### src/rtl/change_dispenser_pkg.sv
// Shared types and constants for the change dispenser: FSM state encoding,
// denomination index type, coin count width and the denomination value table.
package change_dispenser_pkg;

  localparam int unsigned COUNT_W   = 8;
  localparam int unsigned NUM_DENOM = 4;

  typedef enum logic [1:0] {
    IDLE   = 2'd0,
    SELECT = 2'd1,
    EJECT  = 2'd2,
    DONE   = 2'd3
  } state_t;

  typedef logic [1:0]         denom_t;
  typedef logic [COUNT_W-1:0] count_t;

  // Index 0 is the largest coin so a lowest-index-first search is greedy
  localparam logic [6:0] DENOM_VALUE [NUM_DENOM] = '{7'd20, 7'd10, 7'd5, 7'd1};

  function automatic logic [6:0] denom_value(input denom_t d);
    return DENOM_VALUE[d];
  endfunction

endpackage

### src/rtl/change_dispenser_if.sv
// Change dispenser request/ejection/refill/status bundle.
// master: requester + coin mechanism side; slave: the dispenser.
interface change_dispenser_if;
  logic       start;
  logic [6:0] change_amount;
  logic       abort;
  logic       eject_ack;
  logic       refill;
  logic [1:0] refill_denom;
  logic [7:0] refill_count;
  logic       eject_req;
  logic [1:0] eject_denom;
  logic       busy;
  logic       done;
  logic [6:0] shortfall;
  logic       timeout;
  logic [3:0] low_stock;
  logic [1:0] state;

  modport master (
    output start, change_amount, abort, eject_ack, refill, refill_denom, refill_count,
    input  eject_req, eject_denom, busy, done, shortfall, timeout, low_stock, state
  );

  modport slave (
    input  start, change_amount, abort, eject_ack, refill, refill_denom, refill_count,
    output eject_req, eject_denom, busy, done, shortfall, timeout, low_stock, state
  );
endinterface

### src/rtl/change_dispenser_coin_inventory.sv
// Four saturating coin counters. A refill and an ejection of the same
// denomination in one cycle merge into a single update.
module coin_inventory
  import change_dispenser_pkg::*;
#(
  parameter int unsigned INIT_COUNT = 8
) (
  input  logic                    clk,
  input  logic                    rst,
  input  logic                    refill,
  input  denom_t                  refill_denom,
  input  count_t                  refill_count,
  input  logic                    dec,
  input  denom_t                  dec_denom,
  output count_t [NUM_DENOM-1:0]  count,
  output logic   [NUM_DENOM-1:0]  low_stock
);

  count_t [NUM_DENOM-1:0] count_next;
  logic   [COUNT_W+1:0]   sum;

  // Merge refill and decrement per denomination, clamp at full scale
  always_comb begin
    count_next = count;
    low_stock  = '0;
    sum        = '0;
    for (int unsigned i = 0; i < NUM_DENOM; i++) begin
      sum = {2'b00, count[i]};
      if (refill && refill_denom == denom_t'(i))
        sum = sum + {2'b00, refill_count};
      if (dec && dec_denom == denom_t'(i))
        sum = sum - 1'b1;
      count_next[i] = (sum > {2'b00, {COUNT_W{1'b1}}}) ? '1 : sum[COUNT_W-1:0];
      low_stock[i]  = (count[i] == '0);
    end
  end

  // Counter registers, loaded with INIT_COUNT on reset
  always_ff @(posedge clk) begin
    if (rst) begin
      for (int unsigned i = 0; i < NUM_DENOM; i++)
        count[i] <= count_t'(INIT_COUNT);
    end else begin
      count <= count_next;
    end
  end

endmodule

### src/rtl/change_dispenser.sv
// Greedy change dispenser: pays change_amount one coin at a time through an
// eject_req/eject_ack handshake, largest available coin first.
// Optional ack timeout: define CHANGE_DISPENSER_TIMEOUT_EN.
module change_dispenser
  import change_dispenser_pkg::*;
#(
  parameter int unsigned INIT_COUNT     = 8,
  parameter int unsigned TIMEOUT_CYCLES = 15
) (
  input  logic                 clk,
  input  logic                 rst,
  change_dispenser_if.slave    bus
);

`ifdef CHANGE_DISPENSER_TIMEOUT_EN
  localparam bit TIMEOUT_EN = 1'b1;
`else
  localparam bit TIMEOUT_EN = 1'b0;
`endif
  localparam int unsigned TW = (TIMEOUT_CYCLES < 2) ? 1 : $clog2(TIMEOUT_CYCLES + 1);

  state_t                 state, state_next;
  logic   [6:0]           remaining;
  logic   [6:0]           shortfall;
  denom_t                 eject_denom;
  logic                   timeout_r;
  logic                   abort_lat;
  logic   [TW-1:0]        tcnt;
  count_t [NUM_DENOM-1:0] cnt;
  logic   [NUM_DENOM-1:0] low_stock;

  logic   load, pick_go, take_ack, finish, to_hit, found, tmo_reached;
  denom_t pick_idx;

  assign tmo_reached = (tcnt == TW'(TIMEOUT_CYCLES - 1));

  coin_inventory #(.INIT_COUNT(INIT_COUNT)) u_inv (
    .clk          (clk),
    .rst          (rst),
    .refill       (bus.refill),
    .refill_denom (bus.refill_denom),
    .refill_count (bus.refill_count),
    .dec          (take_ack),
    .dec_denom    (eject_denom),
    .count        (cnt),
    .low_stock    (low_stock)
  );

  // Next-state decision and datapath strobes for the payout sequence
  always_comb begin
    state_next = state;
    load       = 1'b0;
    pick_go    = 1'b0;
    take_ack   = 1'b0;
    finish     = 1'b0;
    to_hit     = 1'b0;
    found      = 1'b0;
    pick_idx   = '0;
    for (int unsigned i = 0; i < NUM_DENOM; i++) begin
      if (!found && denom_value(denom_t'(i)) <= remaining && cnt[i] != '0) begin
        found    = 1'b1;
        pick_idx = denom_t'(i);
      end
    end
    case (state)
      IDLE: if (bus.start) begin
        load       = 1'b1;
        state_next = SELECT;
      end
      SELECT: begin
        // remaining==0 also lands here, giving shortfall 0
        if (remaining == '0 || abort_lat || bus.abort || !found) begin
          finish     = 1'b1;
          state_next = DONE;
        end else begin
          pick_go    = 1'b1;
          state_next = EJECT;
        end
      end
      EJECT: begin
        if (bus.eject_ack) begin
          take_ack   = 1'b1;
          state_next = SELECT;
        end else if (TIMEOUT_EN && tmo_reached) begin
          to_hit     = 1'b1;
          finish     = 1'b1;
          state_next = DONE;
        end
      end
      DONE:    state_next = IDLE;
      default: state_next = IDLE;
    endcase
  end

  // FSM state register
  always_ff @(posedge clk) begin
    if (rst) state <= IDLE;
    else     state <= state_next;
  end

  // Payout datapath: remaining, shortfall, selected coin, abort and timeout
  always_ff @(posedge clk) begin
    if (rst) begin
      remaining   <= '0;
      shortfall   <= '0;
      eject_denom <= '0;
      timeout_r   <= 1'b0;
      abort_lat   <= 1'b0;
      tcnt        <= '0;
    end else begin
      if (load) begin
        remaining <= bus.change_amount;
        shortfall <= '0;
        timeout_r <= 1'b0;
      end
      if (take_ack) remaining   <= remaining - denom_value(eject_denom);
      if (pick_go)  eject_denom <= pick_idx;
      if (finish)   shortfall   <= remaining;
      if (to_hit)   timeout_r   <= 1'b1;
      if (state == IDLE)  abort_lat <= 1'b0;
      else if (bus.abort) abort_lat <= 1'b1;
      if (state != EJECT) tcnt <= '0;
      else                tcnt <= tcnt + 1'b1;
    end
  end

  assign bus.eject_req   = (state == EJECT);
  assign bus.eject_denom = eject_denom;
  assign bus.busy        = (state != IDLE);
  assign bus.done        = (state == DONE);
  assign bus.shortfall   = shortfall;
  assign bus.timeout     = TIMEOUT_EN ? timeout_r : 1'b0;
  assign bus.low_stock   = low_stock;
  assign bus.state       = state;

endmodule

### src/flat_wrapper.sv
// flat-port wrapper written by rule: the top's interface ports become plain ports
module change_dispenser_flat import change_dispenser_pkg::*;
#(
  parameter int unsigned INIT_COUNT     = 8,
  parameter int unsigned TIMEOUT_CYCLES = 15
)
  (clk, rst, bus_start, bus_change_amount, bus_abort, bus_eject_ack, bus_refill, bus_refill_denom, bus_refill_count, bus_eject_req, bus_eject_denom, bus_busy, bus_done, bus_shortfall, bus_timeout, bus_low_stock, bus_state);
  change_dispenser_if bus_i ();
  input  logic clk;
  input  logic rst;
  input wire logic [$bits(bus_i.start)-1:0] bus_start;
  input wire logic [$bits(bus_i.change_amount)-1:0] bus_change_amount;
  input wire logic [$bits(bus_i.abort)-1:0] bus_abort;
  input wire logic [$bits(bus_i.eject_ack)-1:0] bus_eject_ack;
  input wire logic [$bits(bus_i.refill)-1:0] bus_refill;
  input wire logic [$bits(bus_i.refill_denom)-1:0] bus_refill_denom;
  input wire logic [$bits(bus_i.refill_count)-1:0] bus_refill_count;
  output wire logic [$bits(bus_i.eject_req)-1:0] bus_eject_req;
  output wire logic [$bits(bus_i.eject_denom)-1:0] bus_eject_denom;
  output wire logic [$bits(bus_i.busy)-1:0] bus_busy;
  output wire logic [$bits(bus_i.done)-1:0] bus_done;
  output wire logic [$bits(bus_i.shortfall)-1:0] bus_shortfall;
  output wire logic [$bits(bus_i.timeout)-1:0] bus_timeout;
  output wire logic [$bits(bus_i.low_stock)-1:0] bus_low_stock;
  output wire logic [$bits(bus_i.state)-1:0] bus_state;
  assign bus_i.start = bus_start;
  assign bus_i.change_amount = bus_change_amount;
  assign bus_i.abort = bus_abort;
  assign bus_i.eject_ack = bus_eject_ack;
  assign bus_i.refill = bus_refill;
  assign bus_i.refill_denom = bus_refill_denom;
  assign bus_i.refill_count = bus_refill_count;
  assign bus_eject_req = bus_i.eject_req;
  assign bus_eject_denom = bus_i.eject_denom;
  assign bus_busy = bus_i.busy;
  assign bus_done = bus_i.done;
  assign bus_shortfall = bus_i.shortfall;
  assign bus_timeout = bus_i.timeout;
  assign bus_low_stock = bus_i.low_stock;
  assign bus_state = bus_i.state;
  change_dispenser #(.INIT_COUNT(INIT_COUNT), .TIMEOUT_CYCLES(TIMEOUT_CYCLES)) u_core (.clk(clk), .rst(rst), .bus(bus_i));
endmodule
### config.mk
export PLATFORM = asap7
export DESIGN_NAME = change_dispenser_flat
export DESIGN_NICKNAME = d
export VERILOG_FILES = /design/src/rtl/change_dispenser_pkg.sv /design/src/rtl/change_dispenser_if.sv /design/src/rtl/change_dispenser_coin_inventory.sv /design/src/rtl/change_dispenser.sv /design/src/flat_wrapper.sv
export SDC_FILE = /design/constraint.sdc
export NUM_CORES = 1
export LEC_CHECK = 0
export BUFFER_PORTS_ARGS = -buffer_cell BUFx2_ASAP7_75t_R
export CAP_MARGIN = 25
export CORE_AREA = 2 2 14.4 13.3
export CORNER = TC
export DETAILED_ROUTE_END_ITERATION = 8
export DIE_AREA = 0 0 16.4 15.3
export HOLD_SLACK_MARGIN = 6.0
export PLACE_DENSITY_LB_ADDON = 0.1
export SYNTH_ARGS = -nofsm -noshare
export SYNTH_HDL_FRONTEND = slang
export SYNTH_SLANG_ARGS = --single-unit
export TNS_END_PERCENT = 1
### constraint.sdc
# times in ps, capacitances in fF
create_clock -name clk -period 570 [get_ports clk]
set_input_delay 57 -clock clk [delete_from_list [all_inputs] [get_ports clk]]
set_output_delay 57 -clock clk [all_outputs]
set_load 2 [all_outputs]
### asap7_excerpts/config.mk
# Some lines of asap7/config.mk
# A value set with ?= is a default, which the design's own settings replace.
export DONT_USE_CELLS          = *x1p*_ASAP7* *xp*_ASAP7*
export DONT_USE_CELLS          += SDF* ICG*
export PLACE_DENSITY ?= 0.60
export MIN_ROUTING_LAYER       ?= M2
export MIN_CLK_ROUTING_LAYER   ?= M4
export MAX_ROUTING_LAYER       ?= M7
### asap7_excerpts/tech.lef
# Some lines of asap7/lef/asap7_tech_1x_201209.lef
LAYER M2
  TYPE ROUTING ;
  DIRECTION HORIZONTAL ;
  WIDTH 0.018 ;
  PITCH 0.045 0.036 ;
END M2
LAYER M3
  TYPE ROUTING ;
  DIRECTION VERTICAL ;
  PITCH 0.036 ;
  WIDTH 0.018 ;
END M3
LAYER M4
  TYPE ROUTING ;
  DIRECTION HORIZONTAL ;
  PITCH 0.048 ;
  WIDTH 0.024 ;
END M4
LAYER M5
  TYPE ROUTING ;
  DIRECTION VERTICAL ;
  PITCH 0.048 ;
  WIDTH 0.024 ;
END M5
LAYER M6
  TYPE ROUTING ;
  DIRECTION HORIZONTAL ;
  PITCH 0.064 ;
  WIDTH 0.032 ;
END M6
LAYER M7
  TYPE ROUTING ;
  DIRECTION VERTICAL ;
  PITCH 0.064 ;
  WIDTH 0.032 ;
  TYPE ROUTING ;
  DIRECTION VERTICAL ;
END M7
# Some lines of asap7/lef/asap7sc7p5t_28_R_1x_220121a.lef
SITE asap7sc7p5t
  CLASS CORE ;
  SIZE 0.054 BY 0.270 ;
END asap7sc7p5t
### asap7_excerpts/setRC.tcl
# Some lines of asap7/setRC.tcl
# kohm/um and fF/um, for estimates until the routed wires are extracted.
set_layer_rc -layer M2 -resistance 4.62311E-02 -capacitance 1.84542E-01
set_layer_rc -layer M3 -resistance 3.63251E-02 -capacitance 1.53955E-01
set_layer_rc -layer M4 -resistance 2.03083E-02 -capacitance 1.89434E-01
set_layer_rc -layer M5 -resistance 1.93005E-02 -capacitance 1.71593E-01
set_layer_rc -layer M6 -resistance 1.18619E-02 -capacitance 1.76146E-01
set_layer_rc -layer M7 -resistance 1.25311E-02 -capacitance 1.47030E-01
set_wire_rc -signal -resistance 3.23151E-02 -capacitance 1.73323E-01
set_wire_rc -clock -resistance 5.13971E-02 -capacitance 1.44549E-01
### asap7_excerpts/cells.lib
/* An excerpt, not the whole library; the values are those that the flow read. It holds, for a
   selection of cell families, the type with the most total area after synthesis. Some cells of the
   worst setup path after layout are included. Delay tables are given for some arcs of that path.
   All files have the units and conditions of the first. Everything else is left out. */
/* asap7/lib/NLDM/asap7sc7p5t_OA_RVT_TT_nldm_211120.lib.gz */
library (asap7sc7p5t_OA_RVT_TT_nldm_211120) {
  delay_model : table_lookup;
  capacitive_load_unit (1,ff);
  leakage_power_unit : "1pW";
  time_unit : "1ps";
  voltage_unit : "1V";
  nom_temperature : 25;
  nom_voltage : 0.7;
  operating_conditions (PVT_0P7V_25C) {
    process : 1;
    temperature : 25;
    voltage : 0.7;
  }
  lu_table_template (delay_template_7x7_x1) {
    variable_1 : input_net_transition;
    variable_2 : total_output_net_capacitance;
  }
  cell (OA21x2_ASAP7_75t_R) {
    area : 0.10206;
    pin (Y) {
      direction : output;
      function : "(A1 * B) + (A2 * B)";
      max_capacitance : 92.16;
      timing () {
        related_pin : "A2";
        timing_sense : positive_unate;
        timing_type : combinational;
        cell_fall (delay_template_7x7_x1) {
          index_1 ("5, 10, 20, 40, 80, 160, 320");
          index_2 ("1.44, 2.88, 5.76, 11.52, 23.04, 46.08, 92.16");
          values ( \
            "23.7496, 27.2029, 32.9431, 43.0255, 62.0723, 99.6304, 174.522", \
            "25.1128, 28.5773, 34.3032, 44.415, 63.4473, 101.005, 175.893", \
            "28.2634, 31.7266, 37.4671, 47.5623, 66.6215, 104.268, 179.098", \
            "34.282, 37.7652, 43.53, 53.5663, 72.6427, 110.264, 185.039", \
            "42.9291, 46.6267, 52.5942, 62.9456, 82.053, 119.585, 194.456", \
            "55.0393, 59.0121, 65.3016, 75.7632, 95.0174, 132.842, 207.39", \
            "71.4792, 75.9554, 82.7653, 93.5677, 112.82, 150.28, 225.441" \
          );
        }
      }
    }
    pin (A1) {
      direction : input;
      capacitance : 0.554684;
    }
    pin (A2) {
      direction : input;
      capacitance : 0.584891;
    }
    pin (B) {
      direction : input;
      capacitance : 0.572654;
    }
  }
}
/* asap7/lib/NLDM/asap7sc7p5t_SEQ_RVT_TT_nldm_220123.lib */
library (asap7sc7p5t_SEQ_RVT_TT_nldm_220123) {
  cell (DFFHQNx1_ASAP7_75t_R) {
    area : 0.2916;
    leakage_power () {
      value : 229.737;
    }
    pin (QN) {
      direction : output;
      function : "IQN";
      max_capacitance : 46.08;
    }
    pin (CLK) {
      direction : input;
      capacitance : 0.474736;
    }
    pin (D) {
      direction : input;
      capacitance : 0.558822;
    }
    ff (IQN,IQNN) {
      clocked_on : "CLK";
      next_state : "!D";
    }
  }
}
/* asap7/lib/NLDM/asap7sc7p5t_SIMPLE_RVT_TT_nldm_211120.lib.gz */
library (asap7sc7p5t_SIMPLE_RVT_TT_nldm_211120) {
  lu_table_template (delay_template_7x7_x1) {
    variable_1 : input_net_transition;
    variable_2 : total_output_net_capacitance;
  }
  cell (AND3x1_ASAP7_75t_R) {
    area : 0.08748;
    pin (Y) {
      direction : output;
      function : "(A * B * C)";
      max_capacitance : 46.08;
      timing () {
        related_pin : "C";
        timing_sense : positive_unate;
        timing_type : combinational;
        cell_rise (delay_template_7x7_x1) {
          index_1 ("5, 10, 20, 40, 80, 160, 320");
          index_2 ("0.72, 1.44, 2.88, 5.76, 11.52, 23.04, 46.08");
          values ( \
            "23.3016, 27.0503, 33.5195, 45.324, 68.1895, 113.614, 204.341", \
            "24.2844, 28.0267, 34.4878, 46.3021, 69.1707, 114.61, 205.326", \
            "26.0358, 29.7683, 36.2138, 48.0218, 70.8849, 116.319, 207.043", \
            "28.9377, 32.7618, 39.3041, 51.1692, 74.0579, 119.489, 210.214", \
            "33.3822, 37.2865, 43.9505, 56.0574, 79.0223, 124.483, 215.224", \
            "39.6781, 43.7865, 50.6245, 62.7533, 85.8418, 131.498, 222.377", \
            "48.1156, 52.6303, 59.9047, 72.4038, 95.6326, 141.312, 232.267" \
          );
        }
      }
    }
    pin (A) {
      direction : input;
      capacitance : 0.589755;
    }
    pin (B) {
      direction : input;
      capacitance : 0.553015;
    }
    pin (C) {
      direction : input;
      capacitance : 0.55229;
    }
  }
  cell (NAND2x1_ASAP7_75t_R) {
    area : 0.08748;
    leakage_power () {
      value : 91.2355;
    }
    pin (Y) {
      direction : output;
      function : "(!A) + (!B)";
      max_capacitance : 46.08;
    }
    pin (A) {
      direction : input;
      capacitance : 0.990183;
    }
    pin (B) {
      direction : input;
      capacitance : 0.990331;
    }
  }
  cell (XNOR2x2_ASAP7_75t_R) {
    area : 0.16038;
    leakage_power () {
      value : 236.537;
    }
    pin (Y) {
      direction : output;
      function : "(A * B) + (!A * !B)";
      max_capacitance : 92.16;
    }
    pin (A) {
      direction : input;
      capacitance : 0.972655;
    }
    pin (B) {
      direction : input;
      capacitance : 0.940348;
    }
  }
}
# ---- After elaboration in Yosys (flattened, before gate mapping)
# Cells that the tools add are included.
dict set report op_classes {
  magnitude_cmp 9
  n_bitwise 1
  eq_ne 11
  mux 38
  addsub 9
  reduce_logical 43
}
# cell count
set ops {}
lappend ops {{$mux W7} 6}
lappend ops {{$gt A10 B8 Y1 const B} 4}
lappend ops {{$mux W10} 4}
lappend ops {{$sub A10 B1 Y10 const B} 4}
lappend ops {{$add A8 B8 Y9} 4}
lappend ops {{$mux W9} 4}
lappend ops {{$logic_not A8 Y1} 4}
lappend ops {{$mux W8} 4}
lappend ops {{$reduce_bool A8 Y1} 4}
lappend ops {{$logic_and A1 B1 Y1} 15}
lappend ops {{$bmux W7 S2} 1}
lappend ops {{$mux W1} 14}
lappend ops {{$eq A2 B2 Y1 const B} 6}
lappend ops {{$reduce_or A2 Y1} 5}
lappend ops {{$mux W2} 4}
lappend ops {{$pmux W2 S4} 1}
lappend ops {{$le A1 B7 Y1 const A} 1}
lappend ops {{$le A3 B7 Y1 const A} 1}
lappend ops {{$le A4 B7 Y1 const A} 1}
lappend ops {{$le A5 B7 Y1 const A} 1}
lappend ops {{$logic_not A7 Y1} 1}
lappend ops {{$sub A7 B7 Y7} 1}
lappend ops {{$eq A2 B1 Y1 const B} 3}
lappend ops {{$logic_not A2 Y1} 3}
lappend ops {{7 further kinds} 15}
dict set report word_totals {
  input_bits 23
  out_inout_bits 19
  ff_bits 51
  wordCells 124
}

# ---- Longest topological paths before layout
dict set report depth {
  ltp_word 20
  mapped_depth 13
  depth_no_buf 13
}

# ---- Cells and area by module
# Synthesis repeated with hierarchy kept, for this count alone.
dict set report unflattened {
  hier_cells 683
  hier_area_um2 82.348
}
# mod seq_area_each_um2 n_inst area_each_um2 cells_per_inst
set by_module_without_submodules {}
lappend by_module_without_submodules {coin_inventory 9.331 1 60.405 489}
lappend by_module_without_submodules {change_dispenser 5.540 1 21.943 194}

# ---- Least setup slack after synthesis
# No wires, ideal clock.
dict set report synth_path {
  path_type {input to register}
  startpoint {input port bus_refill_count[0]}
  endpoint {register u_core.u_inv.count[7] (netlist name)}
  path_buffers 1
  required_time_ps 551.0
  setup_time_ps 19.0
  path_stages 11
  t_arrival_ps 422.0
  path_slack_ps 128.9
  path_cell_list {BUFx2 -> AND2x2 -> FAx1 -> XNOR2x2 -> AND4x1 -> XNOR2x2 -> OR5x1 -> AOI221x1 -> AND3x1 -> XNOR2x2 -> OA21x2}
}
dict set report synth_via {
  elab_chain_cells 6
}
# element line_no
set synth_rtl {}
lappend synth_rtl {{start, declared} flat_wrapper.sv:17} ;# input wire logic [$bits(bus_i.refill_count)-1:0] bus_refill_count;
lappend synth_rtl {{$add A8 B8 Y9 (*)} change_dispenser_coin_inventory.sv:30} ;# sum = sum + {2'b00, refill_count};
lappend synth_rtl {{$mux W9 (*)} change_dispenser_coin_inventory.sv:29} ;# if (refill && refill_denom == denom_t'(i))
lappend synth_rtl {{$sub A10 B1 Y10} change_dispenser_coin_inventory.sv:32} ;# sum = sum - 1'b1;
lappend synth_rtl {{$mux W10 (*)} change_dispenser_coin_inventory.sv:31} ;# if (dec && dec_denom == denom_t'(i))
lappend synth_rtl {{$gt A10 B8 Y1} change_dispenser_coin_inventory.sv:33} ;# count_next[i] = (sum > {2'b00, {COUNT_W{1'b1}}}) ? '1 : sum[COUNT_W-1:0];
lappend synth_rtl {{$mux W8 (*)} change_dispenser_coin_inventory.sv:33}
lappend synth_rtl {{end signal, assigned by index} change_dispenser_coin_inventory.sv:42} ;# count[i] <= count_t'(INIT_COUNT);
lappend synth_rtl {{end signal, assigned} change_dispenser_coin_inventory.sv:44} ;# count <= count_next;
lappend synth_rtl {{end, declared} change_dispenser_coin_inventory.sv:15} ;# output count_t [NUM_DENOM-1:0] count,
# Every way passes the cells marked *; elsewhere a longest branch is shown, timed or not.
# A chain may end at the register's enable or synchronous reset.

# ---- Worst setup path in the final report
dict set report layout_path {
  startpoint {register u_core.u_inv.count[0] (netlist name)}
  endpoint {register u_core.u_inv.count[7] (netlist name)}
}
dict set report layout_via {
  elab_chain_cells 6
}
# element line_no
set layout_rtl {}
lappend layout_rtl {{$add A8 B8 Y9} change_dispenser_coin_inventory.sv:30}
lappend layout_rtl {{$mux W9 (*)} change_dispenser_coin_inventory.sv:29}
lappend layout_rtl {{$sub A10 B1 Y10} change_dispenser_coin_inventory.sv:32}
lappend layout_rtl {{$mux W10 (*)} change_dispenser_coin_inventory.sv:31}
lappend layout_rtl {{$gt A10 B8 Y1} change_dispenser_coin_inventory.sv:33}
lappend layout_rtl {{$mux W8 (*)} change_dispenser_coin_inventory.sv:33}
# Marked as above.

# ---- Cells and area after synthesis, for the excerpt's cell types
# cell count area_um2
set synth_cell_usage {}
lappend synth_cell_usage {DFFHQNx1 51 14.872}
lappend synth_cell_usage {XNOR2x2 46 7.377}
lappend synth_cell_usage {NAND2x1 51 4.461}
lappend synth_cell_usage {OA21x2 41 4.184}
lappend synth_cell_usage {AND3x1 38 3.324}
lappend synth_cell_usage {{other types (37)} 437 46.189}
lappend synth_cell_usage {{all cells} 664 80.409}

# ---- Worst setup path after layout, arc by arc
# Loads are pin plus wire capacitance. Wire resistance can move a delay away from a plain table lookup.
dict set report layout_path_start {
  path_type {register to register}
  launch_clk_at_ps 61.2
}
# cell pins edge_in_out input_wire_delay_ps input_slew_ps output_load_fF cell_delay_ps
set layout_arcs {}
lappend layout_arcs {DFFHQNx1 {CLK to QN} {rise to rise} 0.0 32.2 3.80 71.9}
lappend layout_arcs {INVx1 {A to Y} {rise to fall} 0.7 46.1 1.13 16.6}
lappend layout_arcs {AND2x2 {A to Y} {fall to fall} 0.1 18.3 2.04 26.1}
lappend layout_arcs {FAx1 {B to CON} {fall to rise} 0.1 12.6 1.81 31.6}
lappend layout_arcs {XNOR2x2 {B to Y} {rise to rise} 0.2 55.6 0.61 34.0}
lappend layout_arcs {AND4x1 {D to Y} {rise to rise} 0.0 10.4 1.01 32.2}
lappend layout_arcs {XNOR2x2 {B to Y} {rise to fall} 0.1 18.0 1.64 38.2}
lappend layout_arcs {OR5x1 {E to Y} {fall to fall} 0.1 13.5 2.48 56.9}
lappend layout_arcs {AOI221x1 {C to Y} {fall to rise} 0.2 29.7 3.73 37.4}
lappend layout_arcs {AND3x1 {C to Y} {rise to rise} 0.4 59.6 3.73 45.0}
lappend layout_arcs {XNOR2x2 {B to Y} {rise to fall} 0.2 39.8 0.83 40.6}
lappend layout_arcs {OA21x2 {A2 to Y} {fall to fall} 0.1 9.8 0.66 23.2}
dict set report layout_path_end {
  t_arrival_ps 517.0
  required_time_ps 633.5
  path_slack_ps 116.5
}

==> reports/results.tsv <==
metric	value	unit
fin_setup_tns	0	ps
clockBufferDepth	2	
drt_first_pass_iters	3	
cts-root-buf	BUFx4	
postCtsSetupBuffers	0	
final_util	61.5	%
seq_area	14.9	um2
gp_congestion	0.569	
switching_share	37.1	%
multi_input_area	59.6	um2
crit_arrival	517	ps
hold_viol_final	0	
cap_violations	0	
core_region_area	136	um2
syn_inst	664	
synth_nets	693	
rows	41	
slew_violations	0	
p_seq_share	39.0	%
cp_max_fo	4	
area_growth	4.21	%
start_util	59.0	%
p_switching	124	uW
holdBufCountCts	0	
path_clk_slew	32	ps
critPathRequiredTime	633	ps
layout.nets	704	
drt-total-wl	1.74	mm
diodes	0	
dieArea	251	um2
power	334	uW
fillers	770	
synth.avg_cell_area	0.121	um2
static-leakage-power	71.9	nW
hold_path.class	in2reg	
worst_pin_slew	209	ps
p_comb_share	41.6	%
synth_area	80.4	um2
rsz0062_at_grt	no	
skew	4.69	ps
synth_cell_types	42	
ios	42	
final.min_clock_period	453	ps
async_flop_share	0	%
max_freq	2.21	GHz
finalNonFillerCells	758	
overflow	0	
clockPowerShare	19.4	%
drtIter0Drc	212	
synth.ff_latch_count	51	
setup_violations	0	
portBuffers	40	
ir_drop	1.60	mV
place_area	82.8	um2
antenna_left	0	
die_w	16.4	um
vias	6286	
grt_pass1_wl	2.77	mm
cts-resized-gates	0	
cp-start-kind	flip-flop	
cts_buffers	5	
drc_errors	0	
cts_tree	done	
die_h	15.3	um
grt_max_degree	28	
period_share	79.6	%
path_class	reg2reg	
cts.sinks	51	
via_per_inst	8.29	
wl_per_cell	2.30	um
htree_levels	2	
place_inst	750	
ys_seq_area_share	18.5	%
max_slew_margin	34.8	%
yosysWarnings	1	
powerDensity	3990	mW/mm2
end_kind	flip-flop	
design_area	83.8	um2
clock_latency	62	ps
status	finished, final reports clean	
p_int	210	uW
track_usage	8.33	%
synth_flop_cell	DFFHQNx1	
layout-drive-gt1-share	36.7	%
grt_pass1_vias	5588	
dpl.hpwl	1.34	mm
==> cells in the final DEF (no fill, tap or decap), types with 14 or more instances in the layout <==
master,instances
AND2x2,42
AND3x1,38
AND4x1,21
AO21x1,28
AO221x1,14
AOI21x1,30
BUFx2,40
DFFHQNx1,51
INVx1,63
NAND2x1,51
NOR2x1,24
OA21x2,41
OR3x1,28
OR4x1,16
XNOR2x2,46
==> cells in the mapped netlist, drive strengths merged (6+ instances only) <==
cell / number / area (um2)
AND2: 43 / 3.82
AND3: 38 / 3.32
AND4: 21 / 2.14
AO21: 28 / 2.45
AO211: 7 / 1.63
AO22: 12 / 1.57
AO221: 14 / 2.04
AO31: 10 / 2.33
AO32: 8 / 0.933
AOI21: 30 / 3.50
AOI211: 8 / 1.40
BUF: 36 / 2.87
DFFHQN: 51 / 14.9
FA: 6 / 1.22
INV: 67 / 3.02
MAJ: 13 / 1.71
NAND2: 51 / 4.46
NAND3: 8 / 1.28
NOR2: 24 / 2.10
OA21: 41 / 4.18
OA211: 9 / 1.05
OR2: 8 / 0.700
OR3: 28 / 2.45
OR4: 16 / 1.63
OR5: 7 / 0.816
XNOR2: 46 / 7.38
XOR2: 7 / 1.12
==> final cells by class <==
type                            count  share of cell area, %
Tie cell                            1                 0.0522
Clock inverter                      2                  0.278
Inverter                           67                   3.60
Clock buffer                        6                  0.853
Sequential cell                    51                   17.7
Multi-Input combinational cell    509                   71.1
Timing Repair Buffer               40                   3.48
Tap cell                           82                   2.85
==> path summary, 6_finish.rpt <==
check	slack [ps]	cells after the start	to	startpoint
max	117	11	u_core.u_inv.count[7]	u_core.u_inv.count[0]
min	13	3	u_core.remaining[6]	bus_change_amount[6]
max reg2reg	117	11	u_core.u_inv.count[7]	u_core.u_inv.count[0]
min reg2reg	72	2	u_core.abort_lat	u_core.abort_lat
==> power groups by stage <==
stage	logic [mW]	clock network (mW)	registers, mW
3_3_place_gp	0.136	0	0.135
5_1_grt	0.145	0.0692	0.131
4_1_cts	0.139	0.0657	0.130
6_report	0.139	0.0648	0.130
2_1_floorplan	0.130	0	0.128
3_5_place_dp	0.138	0	0.135
==> metal layers <==
layer | track usage, % | vias up | routed length [um]
M1 | - | 2399 | -
M2 | 20.3 | 3459 | 692
M3 | 16.4 | 383 | 844
M4 | 1.89 | 45 | 163
M5 | 1.59 | 0 | 42
M6 | 0 | 0 | 0
M7 | 0 | - | 0
==> sequential cells by signal (all words and copies together), names as in the netlist <==
signal and flops:
u_core.u_inv.count 32, u_core.bus.shortfall 7, u_core.remaining 7, u_core.bus.eject_denom 2, u_core.bus.state 2, u_core.abort_lat 1
==> critical path, cell delays in order, from the launching register on <==
cell,delay (ps)
DFFHQNx1,72
INVx1,17
AND2x2,26
FAx1,32
XNOR2x2,34
AND4x1,32
XNOR2x2,38
OR5x1,57
AOI221x1,37
AND3x1,45
XNOR2x2,41
OA21x2,23
==> kinds of logic (layout without fill, tap and decap cells) <==
group | count (synthesis) | count (layout) | share of synthesized area (%)
buffers and inverters | 103 | 115 | 7.33
adders and majority gates | 19 | 19 | 3.64
and+or+nand+nor | 252 | 252 | 29.6
xor gates and xnor gates | 53 | 53 | 10.6
other | 1 | 1 | 0.0544
AOI/OAI and AO/OA | 185 | 185 | 30.3
DFF | 51 | 51 | 18.5
==> through the flow <==
| step | hold slack [ps] | worst slack (ps) |
|---|---|---|
| after floorplan | 63.9 | 129 |
| after global placement | 72.8 | 106 |
| after detailed placement | 72.8 | 102 |
| after CTS | 10.8 | 116 |
| after global routing | 8.87 | 103 |
| final | 12.7 | 117 |
Note: power is estimated with default switching activity, not from simulation.
